File: config.mk
export PLATFORM = ihp-sg13g2
export DESIGN_NAME = pulse_stretch
export DESIGN_NICKNAME = d
export VERILOG_FILES = /design/src/rtl/game_pkg.sv /design/src/rtl/sat_counter.sv /design/src/rtl/pulse_stretch.sv
export SDC_FILE = /design/constraint.sdc
export NUM_CORES = 1
export LEC_CHECK = 0
export ABC_AREA = 1
export BUFFER_PORTS_ARGS = -buffer_cell sg13g2_buf_2
export CAP_MARGIN = 10
export CORE_ASPECT_RATIO = 1.2
export CORE_MARGIN = 18
export CORE_UTILIZATION = 54
export DETAILED_ROUTE_END_ITERATION = 10
export HOLD_SLACK_MARGIN = 0.03
export PLACE_DENSITY = 0.8
export SLEW_MARGIN = 40
export SYNTH_ARGS = -nofsm -noshare
export SYNTH_HDL_FRONTEND = slang
export SYNTH_SLANG_ARGS = --single-unit
export TNS_END_PERCENT = 30
File: constraint.sdc
create_clock -name clk -period 1.58 [get_ports clk]
set_input_delay 0.316 -clock clk [delete_from_list [all_inputs] [get_ports clk]]
set_output_delay 0.316 -clock clk [all_outputs]
set_load 0.02 [all_outputs]
File: src/rtl/game_pkg.sv
// Shared game constants and the pulse stretcher state encoding.
// Default timings assume the 10 MHz board clock; override per game here.
package game_pkg;

   typedef enum logic [1:0] {
      IDLE = 2'd0,
      ON   = 2'd1,
      GAP  = 2'd2
   } stretch_state_t;

   localparam int DEF_ON_CYCLES   = 5_000_000;
   localparam int DEF_GAP_CYCLES  = 2_500_000;
   localparam int DEF_MAX_PENDING = 7;

   function automatic int max2(input int a, input int b);
      return (a > b) ? a : b;
   endfunction

endpackage

File: src/rtl/sat_counter.sv
// Saturating up/down counter. Simultaneous inc and dec cancel, so the count
// never wraps in either direction.
module sat_counter #(
   parameter int MAX = 7
) (
   input  logic                         clk,
   input  logic                         rst_n,
   input  logic                         i_inc,
   input  logic                         i_dec,
   output logic [$clog2(MAX+1)-1:0]     o_count,
   output logic                         o_full,
   output logic                         o_empty
);

   localparam int W = $clog2(MAX + 1);

   logic [W-1:0] r_cnt;
   logic         w_full;
   logic         w_empty;

   assign w_full  = (r_cnt == W'(MAX));
   assign w_empty = (r_cnt == '0);

   always_ff @(posedge clk or negedge rst_n) begin
      if (!rst_n)
         r_cnt <= '0;
      else if (i_inc && !i_dec && !w_full)
         r_cnt <= r_cnt + W'(1);
      else if (i_dec && !i_inc && !w_empty)
         r_cnt <= r_cnt - W'(1);
   end

   assign o_count = r_cnt;
   assign o_full  = w_full;
   assign o_empty = w_empty;

endmodule

File: src/rtl/pulse_stretch.sv
// Stretches one-cycle event strobes into ON-high / GAP-low level phases.
// Event backlog counter is built only when PULSE_STRETCH_QUEUE_EN is defined.
module pulse_stretch
   import game_pkg::*;
#(
   parameter int ON_CYCLES   = DEF_ON_CYCLES,
   parameter int GAP_CYCLES  = DEF_GAP_CYCLES,
   parameter int MAX_PENDING = DEF_MAX_PENDING
) (
   input  logic                               clk,
   input  logic                               reset,
   input  logic                               pulse_in,
   output logic                               level_out,
   output logic                               busy,
   output logic [$clog2(MAX_PENDING+1)-1:0]   pending,
   output logic                               overflow
);

   localparam int CNT_MAX = max2(ON_CYCLES, GAP_CYCLES);
   localparam int CW      = (CNT_MAX > 1) ? $clog2(CNT_MAX) : 1;
   localparam logic [CW-1:0] ON_LD  = CW'(ON_CYCLES - 1);
   localparam logic [CW-1:0] GAP_LD = CW'(GAP_CYCLES - 1);

   stretch_state_t r_state, w_nstate;
   logic [CW-1:0]  r_cnt, w_ncnt;
   logic           r_level, r_busy;
   logic           w_pend_nz;

`ifdef PULSE_STRETCH_QUEUE_EN
   logic w_inc, w_dec, w_full, w_empty;
   logic r_ovf;
`endif

   always_comb begin
      w_nstate = r_state;
      w_ncnt   = r_cnt;
`ifdef PULSE_STRETCH_QUEUE_EN
      w_inc    = 1'b0;
      w_dec    = 1'b0;
`endif
      case (r_state)
         IDLE: begin
            if (pulse_in) begin
               w_nstate = ON;
               w_ncnt   = ON_LD;
            end
         end
         ON: begin
`ifdef PULSE_STRETCH_QUEUE_EN
            w_inc = pulse_in;
`endif
            if (r_cnt == '0) begin
               w_nstate = GAP;
               w_ncnt   = GAP_LD;
            end else begin
               w_ncnt = r_cnt - CW'(1);
            end
         end
         GAP: begin
            if (r_cnt != '0) begin
               w_ncnt = r_cnt - CW'(1);
`ifdef PULSE_STRETCH_QUEUE_EN
               w_inc  = pulse_in;
`endif
            end else if (w_pend_nz || pulse_in) begin
               // A backlog entry wins the restart; a same-cycle pulse then
               // takes its place in the backlog instead.
               w_nstate = ON;
               w_ncnt   = ON_LD;
`ifdef PULSE_STRETCH_QUEUE_EN
               w_dec    = w_pend_nz;
               w_inc    = pulse_in & w_pend_nz;
`endif
            end else begin
               w_nstate = IDLE;
            end
         end
         default: begin
            w_nstate = IDLE;
            w_ncnt   = '0;
         end
      endcase
   end

   always_ff @(posedge clk or negedge reset) begin
      if (!reset) begin
         r_state <= IDLE;
         r_cnt   <= '0;
         r_level <= 1'b0;
         r_busy  <= 1'b0;
      end else begin
         r_state <= w_nstate;
         r_cnt   <= w_ncnt;
         r_level <= (w_nstate == ON);
         r_busy  <= (w_nstate != IDLE);
      end
   end

   assign level_out = r_level;
   assign busy      = r_busy;

`ifdef PULSE_STRETCH_QUEUE_EN
   sat_counter #(
      .MAX (MAX_PENDING)
   ) u_pending (
      .clk     (clk),
      .rst_n   (reset),
      .i_inc   (w_inc),
      .i_dec   (w_dec),
      .o_count (pending),
      .o_full  (w_full),
      .o_empty (w_empty)
   );

   assign w_pend_nz = ~w_empty;

   always_ff @(posedge clk or negedge reset) begin
      if (!reset)
         r_ovf <= 1'b0;
      else
         r_ovf <= w_inc & w_full & ~w_dec;
   end

   assign overflow = r_ovf;
`else
   assign w_pend_nz = 1'b0;
   assign pending   = '0;
   assign overflow  = 1'b0;
`endif

endmodule
File: ihp-sg13g2_excerpts/config.mk
# Excerpt of ihp-sg13g2/config.mk
# A value set with ?= is a default, which the design's own settings replace.
export DONT_USE_CELLS += \
sg13g2_lgcp_1 \
sg13g2_sighold \
sg13g2_slgcp_1 \
sg13g2_dfrbp_2
export CORE_MARGIN ?= 17.5
export PLACE_DENSITY ?= 0.65
export MIN_ROUTING_LAYER    ?= Metal2
export MAX_ROUTING_LAYER    ?= Metal5
File: ihp-sg13g2_excerpts/tech.lef
# Excerpt of ihp-sg13g2/lef/sg13g2_tech.lef
LAYER Metal2
  TYPE ROUTING ;
  DIRECTION VERTICAL ;
  PITCH 0.48 ;
  WIDTH 0.20 ;
END Metal2
LAYER Metal3
  TYPE ROUTING ;
  DIRECTION HORIZONTAL ;
  PITCH 0.42 ;
  WIDTH 0.20 ;
END Metal3
LAYER Metal4
  TYPE ROUTING ;
  DIRECTION VERTICAL ;
  PITCH 0.48 ;
  WIDTH 0.20 ;
END Metal4
LAYER Metal5
  TYPE ROUTING ;
  DIRECTION HORIZONTAL ;
  PITCH 0.42 ;
  WIDTH 0.20 ;
END Metal5
# Excerpt of ihp-sg13g2/lef/sg13g2_stdcell.lef
SITE CoreSite
  CLASS CORE ;
  SIZE 0.48 BY 3.78 ;
END CoreSite
File: ihp-sg13g2_excerpts/setRC.tcl
# Excerpt of ihp-sg13g2/setRC.tcl
# Resistance in kohm and capacitance in pF, per um of wire. Final timing uses extracted values instead.
set_layer_rc -layer Metal2 -resistance 2.53519E-03 -capacitance 1.69121E-04
set_layer_rc -layer Metal3 -resistance 1.54329E-03 -capacitance 1.82832E-04
set_layer_rc -layer Metal4 -resistance 6.31424E-04 -capacitance 1.66454E-04
set_layer_rc -layer Metal5 -resistance 6.84051E-04 -capacitance 8.57431E-05
set_wire_rc -signal -resistance 2.07259E-03 -capacitance 1.73072E-04
set_wire_rc -clock -resistance 2.48603E-03 -capacitance 1.44812E-04
File: ihp-sg13g2_excerpts/cells.lib
/* Excerpt of the cell library that the flow read, with its values unchanged. It holds, for a
   selection of cell families, the type with the most instances after synthesis (run 1). It also
   covers part of the worst setup path after layout (run 1). Delay tables are given for some arcs of
   that path, cut to the rows and columns near its slews and loads. Of an arc's conditions, only
   those that set its delay on the path are kept. Further tables are examples, with their first few
   index points only. Everything else is left out. */
/* ihp-sg13g2/lib/sg13g2_stdcell_typ_1p20V_25C.lib */
library (sg13g2_stdcell_typ_1p20V_25C) {
  delay_model : table_lookup;
  capacitive_load_unit (1,pf);
  leakage_power_unit : "1pW";
  time_unit : "1ns";
  voltage_unit : "1V";
  nom_temperature : 25;
  nom_voltage : 1.2;
  operating_conditions (sg13g2_stdcell_typ_1p20V_25C) {
    process : 1;
    temperature : 25;
    voltage : 1.2;
  }
  power_lut_template (POWER_7x7ds1) {
    variable_1 : input_transition_time;
    variable_2 : total_output_net_capacitance;
  }
  lu_table_template (TIMING_DELAY_7x7ds1) {
    variable_1 : input_net_transition;
    variable_2 : total_output_net_capacitance;
  }
  power_lut_template (passive_POWER_7x1ds1) {
    variable_1 : input_transition_time;
  }
  cell (sg13g2_a21oi_1) {
    area : 9.072;
    cell_leakage_power : 114.477;
    pin (Y) {
      direction : "output";
      function : "!((A1*A2)+B1)";
    }
    pin (A1) {
      direction : "input";
      capacitance : 0.00301392;
    }
    pin (A2) {
      direction : "input";
      capacitance : 0.00304949;
    }
    pin (B1) {
      direction : "input";
      capacitance : 0.00287829;
    }
  }
  cell (sg13g2_a21oi_2) {
    area : 14.5152;
    pin (Y) {
      direction : "output";
      function : "!((A1*A2)+B1)";
      timing () {
        related_pin : "B1";
        timing_sense : negative_unate;
        timing_type : combinational;
        when : "(A1 * !A2)";
        cell_fall (TIMING_DELAY_7x7ds1) {
          index_1 ("0.0186, 0.0966");
          index_2 ("0.001, 0.0468");
          values ( \
            "0.0200406, 0.0739098", \
            "0.0394624, 0.119988" \
          );
        }
      }
    }
    pin (A1) {
      direction : "input";
      capacitance : 0.00581304;
    }
    pin (A2) {
      direction : "input";
      capacitance : 0.00608028;
    }
    pin (B1) {
      direction : "input";
      capacitance : 0.00564011;
    }
  }
  cell (sg13g2_buf_2) {
    area : 9.072;
    pin (X) {
      direction : "output";
      function : "A";
      timing () {
        related_pin : "A";
        timing_sense : positive_unate;
        timing_type : combinational;
        cell_rise (TIMING_DELAY_7x7ds1) {
          index_1 ("0.0186, 0.0966, 0.174");
          index_2 ("0.001, 0.0468");
          values ( \
            "0.0560683, 0.126202", \
            "0.0935084, 0.164723", \
            "0.117733, 0.190429" \
          );
        }
      }
    }
    pin (A) {
      direction : "input";
      capacitance : 0.00261926;
    }
  }
  cell (sg13g2_dfrbpq_1) {
    area : 48.9888;
    cell_leakage_power : 510.516;
    pin (Q) {
      direction : "output";
      function : "IQ";
    }
    pin (CLK) {
      direction : "input";
      capacitance : 0.00276968;
      internal_power () {
        rise_power (passive_POWER_7x1ds1) {
          index_1 ("0.0186, 0.0966");
          values ( \
            "0.0110468, 0.0106605" \
          );
        }
      }
    }
    pin (D) {
      direction : "input";
      capacitance : 0.00141962;
    }
    pin (RESET_B) {
      direction : "input";
      capacitance : 0.00508666;
    }
    ff (IQ,IQN) {
      clear : "RESET_B'";
      clocked_on : "CLK";
      next_state : "D";
    }
  }
  cell (sg13g2_inv_1) {
    area : 5.4432;
    cell_leakage_power : 63.0032;
    pin (Y) {
      direction : "output";
      function : "!(A)";
    }
    pin (A) {
      direction : "input";
      capacitance : 0.00286745;
    }
  }
  cell (sg13g2_nand2_1) {
    area : 7.2576;
    cell_leakage_power : 81.2456;
    pin (Y) {
      direction : "output";
      function : "!(A*B)";
      internal_power () {
        related_pin : "B";
        rise_power (POWER_7x7ds1) {
          index_1 ("0.0186, 0.0966, 0.174");
          index_2 ("0.001, 0.0234, 0.039");
          values ( \
            "0.00191815, 0.00206323, 0.00203896", \
            "0.00176814, 0.00192937, 0.00193448", \
            "0.00188254, 0.00186873, 0.00190522" \
          );
        }
      }
    }
    pin (A) {
      direction : "input";
      capacitance : 0.00288593;
    }
    pin (B) {
      direction : "input";
      capacitance : 0.00297812;
    }
  }
  cell (sg13g2_nand3_1) {
    area : 9.072;
    pin (Y) {
      direction : "output";
      function : "!(A*B*C)";
      timing () {
        related_pin : "B";
        timing_sense : negative_unate;
        timing_type : combinational;
        cell_fall (TIMING_DELAY_7x7ds1) {
          index_1 ("0.0966, 0.174, 0.3294");
          index_2 ("0.001, 0.0234");
          values ( \
            "0.0793009, 0.223065", \
            "0.0964369, 0.254611", \
            "0.119542, 0.308527" \
          );
        }
      }
    }
    pin (A) {
      direction : "input";
      capacitance : 0.00287977;
    }
    pin (B) {
      direction : "input";
      capacitance : 0.00300949;
    }
    pin (C) {
      direction : "input";
      capacitance : 0.00297917;
    }
  }
  cell (sg13g2_nor2_2) {
    area : 10.8864;
    pin (Y) {
      direction : "output";
      function : "!(A+B)";
      timing () {
        related_pin : "A";
        timing_sense : negative_unate;
        timing_type : combinational;
        cell_rise (TIMING_DELAY_7x7ds1) {
          index_1 ("0.0186, 0.0966, 0.174, 0.3294");
          index_2 ("0.001, 0.0234, 0.039");
          values ( \
            "0.0393946, 0.106203, 0.15156", \
            "0.0627281, 0.136898, 0.183051", \
            "0.0745904, 0.16073, 0.209575", \
            "0.0886413, 0.198483, 0.254663" \
          );
        }
      }
    }
    pin (A) {
      direction : "input";
      capacitance : 0.00580332;
    }
    pin (B) {
      direction : "input";
      capacitance : 0.00560432;
    }
  }
}
-- Word level (Yosys, flattened, before mapping)
Index checks and enable logic that the tools add are counted.
- flip-flop bits (word level): 27
- input port bits: 3
- output and inout bits: 6
- word-level logic and storage cells: 21
- add/sub/neg operators: 1
- eq/ne operators: 3
- muxes and demuxes: 9
- reductions and logical operators: 4
- operators by type and width (operator ; count):
    $mux 23 ; 3
    $pmux 23 s3 ; 1
    $logic_not 23->1 ; 1
    $reduce_bool 23->1 ; 1
    $sub 23x1->23 const B ; 1
    $mux 2 ; 3
    $pmux 2 s3 ; 1
    $eq 2x1->1 const B ; 2
    $eq 2x2->1 const B ; 1
    $logic_not 2->1 ; 1
    $reduce_bool 2->1 ; 1
    $mux 1 ; 1

-- Depth between registers and ports, before layout
Gate-level depths: netlist (run 1).
- depth after elaboration: 4
- gate-level depth with buffers: 12
- depth with buffers taken out: 12

-- Least setup slack after synthesis (run 1)
OpenSTA, ideal clock, no wires.
- path type: register -> register
- start point: register r_cnt[1]
- end point: register r_busy, in the netlist busy
- setup time: 0.122 ns
- arrival time: 1.587 ns
- required time: 1.458 ns
- slack: -0.129 ns
- cell stages (with the launch flop): 11
- path buffers: 1
- period minus slack after synthesis: 1.709 ns
- path through: dfrbpq_1 nor2_2 nand4_1 nor3_2 nand4_1 nor3_2 nand3_1 nand2_2 nand2_2 buf_8 nand2b_1
- word-level cells in the longest chain between the ends: 4
- elaborated cells on any way between the ends: 6
- those cells by class: mux: 3; reduce/logical: 3
- RTL lines (element ; RTL line ; text):
    start, declared ; pulse_stretch.sv:25 ; logic [CW-1:0] r_cnt, w_ncnt;
    start signal, assigned ; pulse_stretch.sv:93 ; r_cnt <= w_ncnt;
    $reduce_bool 23->1 or $logic_not 23->1 (tied branches) ; pulse_stretch.sv:60, pulse_stretch.sv:52 ;
    $mux 2 (on tied branches) ; pulse_stretch.sv:60, pulse_stretch.sv:52 ;
    $pmux 2 s3 * ; pulse_stretch.sv:41 ; case (r_state)
    $reduce_bool 2->1 * ; pulse_stretch.sv:95 ; r_busy <= (w_nstate != IDLE);
    end signal, assigned ; pulse_stretch.sv:95 ;
    end, declared ; pulse_stretch.sv:26 ; logic r_level, r_busy;
Mark *: on every way between the ends. The rest lies on a longest branch, timed or not.

-- Worst setup path in the final report (run 1)
- start point: register r_cnt[0]
- end point: register r_cnt[4]
- word-level cells in the longest chain between the ends: 3
- elaborated cells on any way between the ends: 6
- those cells by class: add/sub: 1; mux: 3; reduce/logical: 2
- RTL lines (element ; RTL line):
    $sub 23x1->23, or another cell as far along ; pulse_stretch.sv:56, pulse_stretch.sv:61
    $mux 23 (on tied branches) ; pulse_stretch.sv:60, pulse_stretch.sv:52
    $pmux 23 s3 * ; pulse_stretch.sv:41
    named net w_ncnt[4] ; pulse_stretch.sv:25
Mark *: on every way through the listed nets, which the timed path passes. The rest lies on a longest branch.

-- Use of the excerpt's cells after synthesis (run 1)
- cells by type (cell ; count ; area (µm²)):
    nand2_1 ; 76 ; 551.6
    dfrbpq_1 ; 26 ; 1273.7
    inv_1 ; 22 ; 119.8
    a21oi_1 ; 12 ; 108.9
    nand3_1 ; 5 ; 45.4
    nor2_2 ; 2 ; 21.8
    buf_2 ; 1 ; 9.1
    other types (14) ; 68 ; 709.4
    total ; 212 ; 2839.5

-- Slew, load and delay along the final worst setup path (run 1)
With extracted wires. A load is pins plus wire; the timer also models wire resistance, so a delay can differ from the table's value at that load.
- path type: register -> register
- launch clock arrival: 0.1947 ns
- arcs (cell ; pins ; edges ; input wire delay (ns) ; input transition (ns) ; fanout ; output load (pF) ; cell delay (ns) ; output arrival (ns)):
    dfrbpq_2 ; CLK -> Q ; rise -> fall ; 0.0000 ; 0.0500 ; 3 ; 0.0167 ; 0.2033 ; 0.3980
    nor2_2 ; A -> Y ; fall -> rise ; 0.0001 ; 0.0384 ; 3 ; 0.0114 ; 0.0772 ; 0.4753
    nand4_1 ; B -> Y ; rise -> fall ; 0.0001 ; 0.0658 ; 2 ; 0.0103 ; 0.1623 ; 0.6377
    nor3_2 ; B -> Y ; fall -> rise ; 0.0001 ; 0.1457 ; 2 ; 0.0078 ; 0.1305 ; 0.7683
    nand4_1 ; A -> Y ; rise -> fall ; 0.0000 ; 0.0952 ; 2 ; 0.0107 ; 0.1633 ; 0.9317
    nor3_2 ; B -> Y ; fall -> rise ; 0.0001 ; 0.1535 ; 2 ; 0.0086 ; 0.1362 ; 1.0680
    nand3_1 ; B -> Y ; rise -> fall ; 0.0001 ; 0.1006 ; 3 ; 0.0197 ; 0.2007 ; 1.2688
    nor2_2 ; A -> Y ; fall -> rise ; 0.0001 ; 0.1884 ; 6 ; 0.0280 ; 0.1788 ; 1.4476
    buf_2 ; A -> X ; rise -> rise ; 0.0004 ; 0.1428 ; 2 ; 0.0143 ; 0.1288 ; 1.5768
    a21oi_2 ; B1 -> Y ; rise -> fall ; 0.0001 ; 0.0438 ; 1 ; 0.0056 ; 0.0325 ; 1.6094
    nand2_1 ; B -> Y ; fall -> rise ; 0.0001 ; 0.0689 ; 1 ; 0.0020 ; 0.0465 ; 1.6561
- arrival time: 1.6561 ns
- required time: 1.6601 ns
- slack: 0.0040 ns

==> results of run 1 <==
how the worst max path moves through the flow:
stage / slack [ns] / startpoint / endpoint
after floorplan: -0.12 / r_cnt[1]$_DFF_PN0_ / busy$_DFF_PN0_
after global placement: 0.05 / r_cnt[1]$_DFF_PN0_ / r_cnt[21]$_DFF_PN0_
after detailed placement: -0.01 / r_cnt[0]$_DFF_PN0_ / r_cnt[21]$_DFF_PN0_
after CTS: 0.01 / r_cnt[0]$_DFF_PN0_ / r_cnt[14]$_DFF_PN0_
after global routing: -0.10 / r_cnt[1]$_DFF_PN0_ / r_cnt[18]$_DFF_PN0_
final: 0.004 / r_cnt[0]$_DFF_PN0_ / r_cnt[4]$_DFF_PN0_
layer usage:
layer   global-route usage [%]  share of wire, %  vias to the layer above
Metal1                       -                 -                      744
Metal2                    15.2                56                      604
Metal4                       0               4.6                        0
Metal3                    8.39                39                       35
Metal5                       0                 0                        -
power groups by stage:
| stage | registers, mW | clock network [mW] | logic [mW] |
|---|---|---|---|
| finish | 0.808 | 0.275 | 0.0218 |
| global route | 0.807 | 0.302 | 0.0244 |
| CTS | 0.808 | 0.280 | 0.0213 |
| detailed placement | 0.818 | 0 | 0.0213 |
| global placement | 0.818 | 0 | 0.0212 |
| floorplan | 0.819 | 0 | 0.00896 |
synth_stat cells (all sizes together):
| library cell | instances |
|---|---|
| o21ai | 12 |
| buf | 9 |
| nor3 | 6 |
| nor4 | 2 |
| nor2b | 6 |
| dfrbpq | 26 |
| nand3 | 5 |
| nor2 | 12 |
| a21oi | 12 |
| nand2b | 6 |
| inv | 23 |
| nand2 | 81 |
| nand4 | 2 |
| tielo | 1 |
| xnor2 | 9 |
cells by family after synthesis:
| kind of cell | count (synthesis) | share of synthesized area (%) |
|---|---|---|
| compound gates | 24 | 7.67 |
| xor+xnor | 9 | 4.60 |
| buf+inv | 32 | 8.56 |
| flops | 26 | 44.9 |
| other cells | 1 | 0.256 |
| simple gates | 120 | 34.1 |
state kept, by name, indices dropped and copies added, names as in the netlist:
name,flops
busy,1
r_cnt,23
r_state,2
through the flow:
stage / util (%) / setup TNS, ns / area, µm²
final: 64.6 / 0 / 3210
after global routing: 64.6 / -1.57 / 3210
after CTS: 60.7 / 0 / 3020
after detailed placement: 58.8 / -0.0132 / 2920
after global placement: 58.8 / 0 / 2920
after floorplan: - / -2.14 / 2860
worst max-delay path, cell delays in order (launching register included):
cell and delay, ns:
dfrbpq_2 0.20, nor2_2 0.08, nand4_1 0.16, nor3_2 0.13
nand4_1 0.16, nor3_2 0.14, nand3_1 0.20, nor2_2 0.18
buf_2 0.13, a21oi_2 0.03, nand2_1 0.05
layout make-up:
type | instances | area share (%)
clock buffer | 6 | 2.48
clock inverter | 2 | 0.339
inverter | 23 | 3.95
multi-input combinational | 153 | 43.0
sequential | 26 | 39.8
tie | 4 | 0.903
timing repair buffer | 34 | 9.60
repair_timing:
| action | CTS | global route |
|---|---|---|
| gates resized for setup | 1 | 23 |
| pin swaps | 0 | 14 |
| setup buffers | 0 | 12 |
| setup endpoints to repair | 1 | 24 |
==> impl_metrics.py, run 1 <==
metrics = {
    "sta": {
        "drv_fanout": 0,
        "holdWs_ns": 0.297,
        "fin_ws_ns": 0.00400,
        "fin_crit_sh_pct": 99.7,
        "slew_violations": 0,
        "setup_viol": 0,
        "max_freq_mhz": 635,
        "relSlewSlack_pct": 89.6,
        "worst_slew_pin_slew_ns": 0.262,
        "skew_ns": 0.00413,
        "rsz0062_at_grt": "true",
        "post-route-min-period_ns": 1.58,
        "hold_viol": 0,
    },
    "place": {
        "place.port_buffers": 4,
        "gp_congestion": 0.468,
        "pre_cts_ws_ns": -0.0132,
        "placed_cells": 228,
        "hpwl_mm": 3.30,
    },
    "synth": {
        "synth.distinct_cells": 21,
        "netlist_area_um2": 2840,
        "syn_inst": 212,
        "synth.top_cell.area_share_pct": 44.9,
        "synth-seq-cells": 26,
        "syn_avg_cell_area_um2": 13.4,
        "yosysWarningCount": 1,
        "synth_top_area_cell": "dfrbpq_1",
        "ys_seq_area_share_pct": 44.9,
        "synth_area_leaders": "dfrbpq_1, nand2_1, xnor2_1",
    },
    "floorplanning": {
        "initial_core_util_pct": 57.1,
        "io_pins": 9,
        "die_h_um": 115,
        "die_x_um": 102,
        "core_um2": 4970,
        "dieArea_um2": 11800,
        "nWellTaps": 0,
        "rows": 20,
    },
    "clock_network": {
        "cts.htree.levels": 2,
        "cts_tree": "built",
        "cts_buffer_depth": 2,
        "cts.sinks": 26,
        "clk_latency_ns": 0.20,
        "clk_pin_slew_ns": 0.05,
        "cts_hold_buf": 0,
        "clk_root_buffer_cell": "buf_4",
        "numCtsBuffers": 5,
    },
    "power_and_ir_drop": {
        "power.leakage_nw": 129,
        "pwr-share-seq_pct": 73.1,
        "p_int_mw": 0.940,
        "ir_worst_vdd_mv": 2.89,
        "clkPwrFrac_pct": 24.9,
        "total_power_mw": 1.11,
        "sw_frac_of_total_pct": 14.9,
        "p_switching_mw": 0.165,
        "comb_power_share_pct": 2.0,
        "power_density_nw_per_um2": 344,
    },
    "setup_path": {
        "r2r_setup_slack_ns": 0.004,
        "critPathCaptureType": "register",
        "crit_type": "reg -> reg",
        "reg2reg_to": "r_cnt[4]$_DFF_PN0_",
        "cp_data_required_time_ns": 1.66,
        "critPathArrivalTime_ns": 1.66,
        "cp-start-kind": "register",
        "critical_path.max_fanout": 6,
        "r2r_cells": 10,
        "rr_startpoint": "r_cnt[0]$_DFF_PN0_",
    },
    "finish": {
        "area_growth_syn_to_layout_pct": 13.2,
        "final_cells": 248,
        "seqCellArea_um2": 1280,
        "final_nets": 250,
        "fillers": 252,
        "layout_commonest_cell": "nand2_1",
        "layout_common_cells": "nand2_1, inv_1, dfrbpq_1, buf_1, o21ai_1",
        "drive_gt1_share_pct": 17.3,
        "diodes": 0,
        "multi_input_area_um2": 1380,
    },
    "routing": {
        "vias_per_cell": 5.58,
        "drt_iter0_markers": 109,
        "wl_per_cell_um": 18.5,
        "via_count": 1383,
        "drtPass1Iterations": 4,
        "drc_errors": 0,
        "wl_metal2_mm": 2.58,
        "wl_mm": 4.58,
        "wl_metal4_um": 210,
        "ant_nets": 0,
        "metal3_length_mm": 1.79,
    },
    "worst_hold_path": {
        "hold_depth": 2,
        "hold_path.class": "reg -> reg",
        "whs_endpoint": "r_cnt[7]$_DFF_PN0_",
        "min_from": "r_cnt[7]$_DFF_PN0_",
    },
    "global_routing": {
        "grt_start_max_net_pins": 9,
        "track_usage_pct": 5.69,
        "grt.overflow.total": 0,
        "first_global_vias": 1332,
        "antenna_found_initial": 0,
        "grt_first_pass_wirelength_mm": 7.58,
    },
    "job": {
        "maxCapViolCount": 0,
    },
    "run_status": {
        "status": "finished clean",
    },
}
Power figures use the tool's default switching activity.
==> inputs of run 2 (changes only) <==
--- a/config.mk
+++ b/config.mk
@@ -10,10 +10,10 @@
 export CAP_MARGIN = 10
 export CORE_ASPECT_RATIO = 1.2
 export CORE_MARGIN = 18
-export CORE_UTILIZATION = 54
+export CORE_UTILIZATION = 60
 export DETAILED_ROUTE_END_ITERATION = 10
 export HOLD_SLACK_MARGIN = 0.03
-export PLACE_DENSITY = 0.8
+export PLACE_DENSITY = 0.84
 export SLEW_MARGIN = 40
 export SYNTH_ARGS = -nofsm -noshare
 export SYNTH_HDL_FRONTEND = slang
==> constraint.sdc (replaced) <==
create_clock -name clk -period 1.8 [get_ports clk]
set_input_delay 0.36 -clock clk [delete_from_list [all_inputs] [get_ports clk]]
set_output_delay 0.36 -clock clk [all_outputs]
set_load 0.02 [all_outputs]
==> impl_metrics.py, run 2 (same netlist as run 1, synthesis figures left out) <==
metrics = {
    "finish": {
        "area_growth_syn_to_layout_pct": 6.01,
        "final_cells": 232,
        "largest_reg_flops": 23,
        "regMostFlops": "r_cnt",
        "layout_commonest_cell": "nand2_1",
        "layout_common_cells": "nand2_1, dfrbpq_1, inv_1",
        "fillers": 230,
        "drive_gt1_share_pct": 11.2,
        "final_nets": 235,
        "diodes": 0,
    },
    "sta": {
        "setup_viol": 0,
        "fin_crit_sh_pct": 90.6,
        "drv_fanout": 0,
        "skew_ns": 0.00292,
        "hold_viol": 0,
        "worst_slew_pin_slew_ns": 0.241,
        "final.setup.tns_ns": 0,
        "post-route-min-period_ns": 1.63,
        "max_freq_mhz": 613,
        "holdWs_ns": 0.299,
        "slew_violations": 0,
        "relSlewSlack_pct": 90.4,
        "rsz0062_at_grt": "false",
    },
    "clock_network": {
        "clk_latency_ns": 0.19,
        "clk_pin_slew_ns": 0.05,
        "cts_buffer_depth": 2,
        "numCtsBuffers": 5,
        "cts_hold_buf": 0,
        "cts.htree.levels": 2,
        "cts_tree": "built",
        "cts.sinks": 26,
        "clk_root_buffer_cell": "buf_4",
    },
    "routing": {
        "ant_nets": 0,
        "vias_per_cell": 5.89,
        "drt_iter0_markers": 142,
        "wl_mm": 4.42,
        "drtPass1Iterations": 4,
        "via_count": 1367,
        "wl_per_cell_um": 19.1,
        "drc_errors": 0,
    },
    "power_and_ir_drop": {
        "p_switching_mw": 0.138,
        "comb_power_share_pct": 1.9,
        "total_power_mw": 0.956,
        "p_int_mw": 0.818,
        "clkPwrFrac_pct": 23.9,
        "pwr-share-seq_pct": 74.1,
        "power.leakage_nw": 107,
        "sw_frac_of_total_pct": 14.4,
        "power_density_nw_per_um2": 318,
        "ir_worst_vdd_mv": 3.10,
    },
    "global_routing": {
        "grt_start_max_net_pins": 9,
        "antenna_found_initial": 0,
        "first_global_vias": 1266,
        "track_usage_pct": 6.14,
        "grt.overflow.total": 0,
        "grt_first_pass_wirelength_mm": 7.41,
    },
    "setup_path": {
        "reg2reg_to": "r_cnt[2]$_DFF_PN0_",
        "critPathCaptureType": "register",
        "crit_type": "reg -> reg",
        "worst_path_largest_cell_delay_ns": 0.21,
        "critPathArrivalTime_ns": 1.71,
        "rr_startpoint": "r_cnt[1]$_DFF_PN0_",
        "r2r_cells": 12,
        "critical_path.max_fanout": 8,
        "crit_slowest_cell": "nor3_2",
        "r2r_setup_slack_ns": 0.17,
        "cp_data_required_time_ns": 1.88,
        "cp-start-kind": "register",
        "path_cells": "nor2_2 -> nand4_1 -> nor3_2 -> nand4_1 -> nor3_2 -> nand3_1 -> buf_4 -> nand2_2 -> nand2_2 -> buf_4 -> nand2_1 -> nand2_1",
    },
    "floorplanning": {
        "io_pins": 9,
        "initial_core_util_pct": 63.4,
        "rows": 19,
        "nWellTaps": 0,
        "die_h_um": 111,
        "dieArea_um2": 11000,
        "core_um2": 4480,
        "die_x_um": 98.8,
    },
    "place": {
        "hpwl_mm": 3.41,
        "place.port_buffers": 4,
        "placed_cells": 223,
        "gp_congestion": 0.529,
    },
    "worst_hold_path": {
        "hold_path.class": "reg -> reg",
        "min_from": "r_cnt[7]$_DFF_PN0_",
        "hold_depth": 2,
        "whs_endpoint": "r_cnt[7]$_DFF_PN0_",
    },
    "job": {
        "maxCapViolCount": 0,
    },
    "run_status": {
        "status": "finished clean",
    },
}
[run 2: changes by cell type in the layout (fill, tap and decap cells not counted), sizes merged]
cell / before / now
buf: 40 / 24
[run 2: repair_timing]
item,CTS,global route
setup endpoints to repair,0,16
setup buffers,0,2
gates resized for setup,0,6
[run 2: power groups by stage]
stage / Sequential, mW / Combinational (mW) / Clock [mW]
after global routing: 0.707 / 0.0206 / 0.260
after detailed placement: 0.717 / 0.0179 / 0
after global placement: 0.717 / 0.0175 / 0
final: 0.709 / 0.0184 / 0.229
after floorplan: 0.718 / 0.00787 / 0
after CTS: 0.708 / 0.0180 / 0.235
[run 2: worst max-delay path: cells and delay by family, from the launching register on]
family,cells,cell delay [ns]
flip-flops,1,0.20
buffers and inverters,2,0.24
AND/OR/NAND/NOR,10,1.08
[run 2: stage by stage]
step / area (µm²) / utilization [%] / worst slack [ns]
after global placement: 2880 / 64.3 / 0.194
final: 3010 / 67.2 / 0.170
after CTS: 2960 / 66.1 / 0.0587
after global routing: 3010 / 67.2 / 0.00697
after floorplan: 2860 / - / 0.0907
after detailed placement: 2880 / 64.3 / 0.0784
[run 2: worst max-delay path by stage]
stage | start | to | slack [ns] | cells past startpoint
global placement | r_cnt[1]$_DFF_PN0_ | r_cnt[15]$_DFF_PN0_ | 0.19 | 11
CTS | r_cnt[0]$_DFF_PN0_ | r_cnt[15]$_DFF_PN0_ | 0.06 | 11
finish | r_cnt[1]$_DFF_PN0_ | r_cnt[2]$_DFF_PN0_ | 0.17 | 12
floorplan | r_cnt[1]$_DFF_PN0_ | busy$_DFF_PN0_ | 0.09 | 10
global route | r_cnt[0]$_DFF_PN0_ | r_cnt[9]$_DFF_PN0_ | 0.007 | 11
detailed placement | r_cnt[0]$_DFF_PN0_ | r_cnt[15]$_DFF_PN0_ | 0.08 | 11
[run 2: cell type report]
class	instances	area (µm²)	area share, %
Multi-Input combinational cell	153	1330	44.2
Sequential cell	26	1270	42.3
Timing Repair Buffer	19	167	5.55
Inverter	23	127	4.22
Clock buffer	5	72.6	2.41
Tie cell	4	29.0	0.964
Clock inverter	2	10.9	0.362
[run 2: layer usage]
metal / share of wire, % / vias up / routed length [µm] / global-route usage [%]
Metal3: 40 / 52 / 1770 / 8.82
Metal4: 6.6 / 0 / 291 / 0.442
Metal2: 53 / 603 / 2370 / 16.2
Metal5: 0 / - / 0 / 0
Metal1: - / 712 / - / -
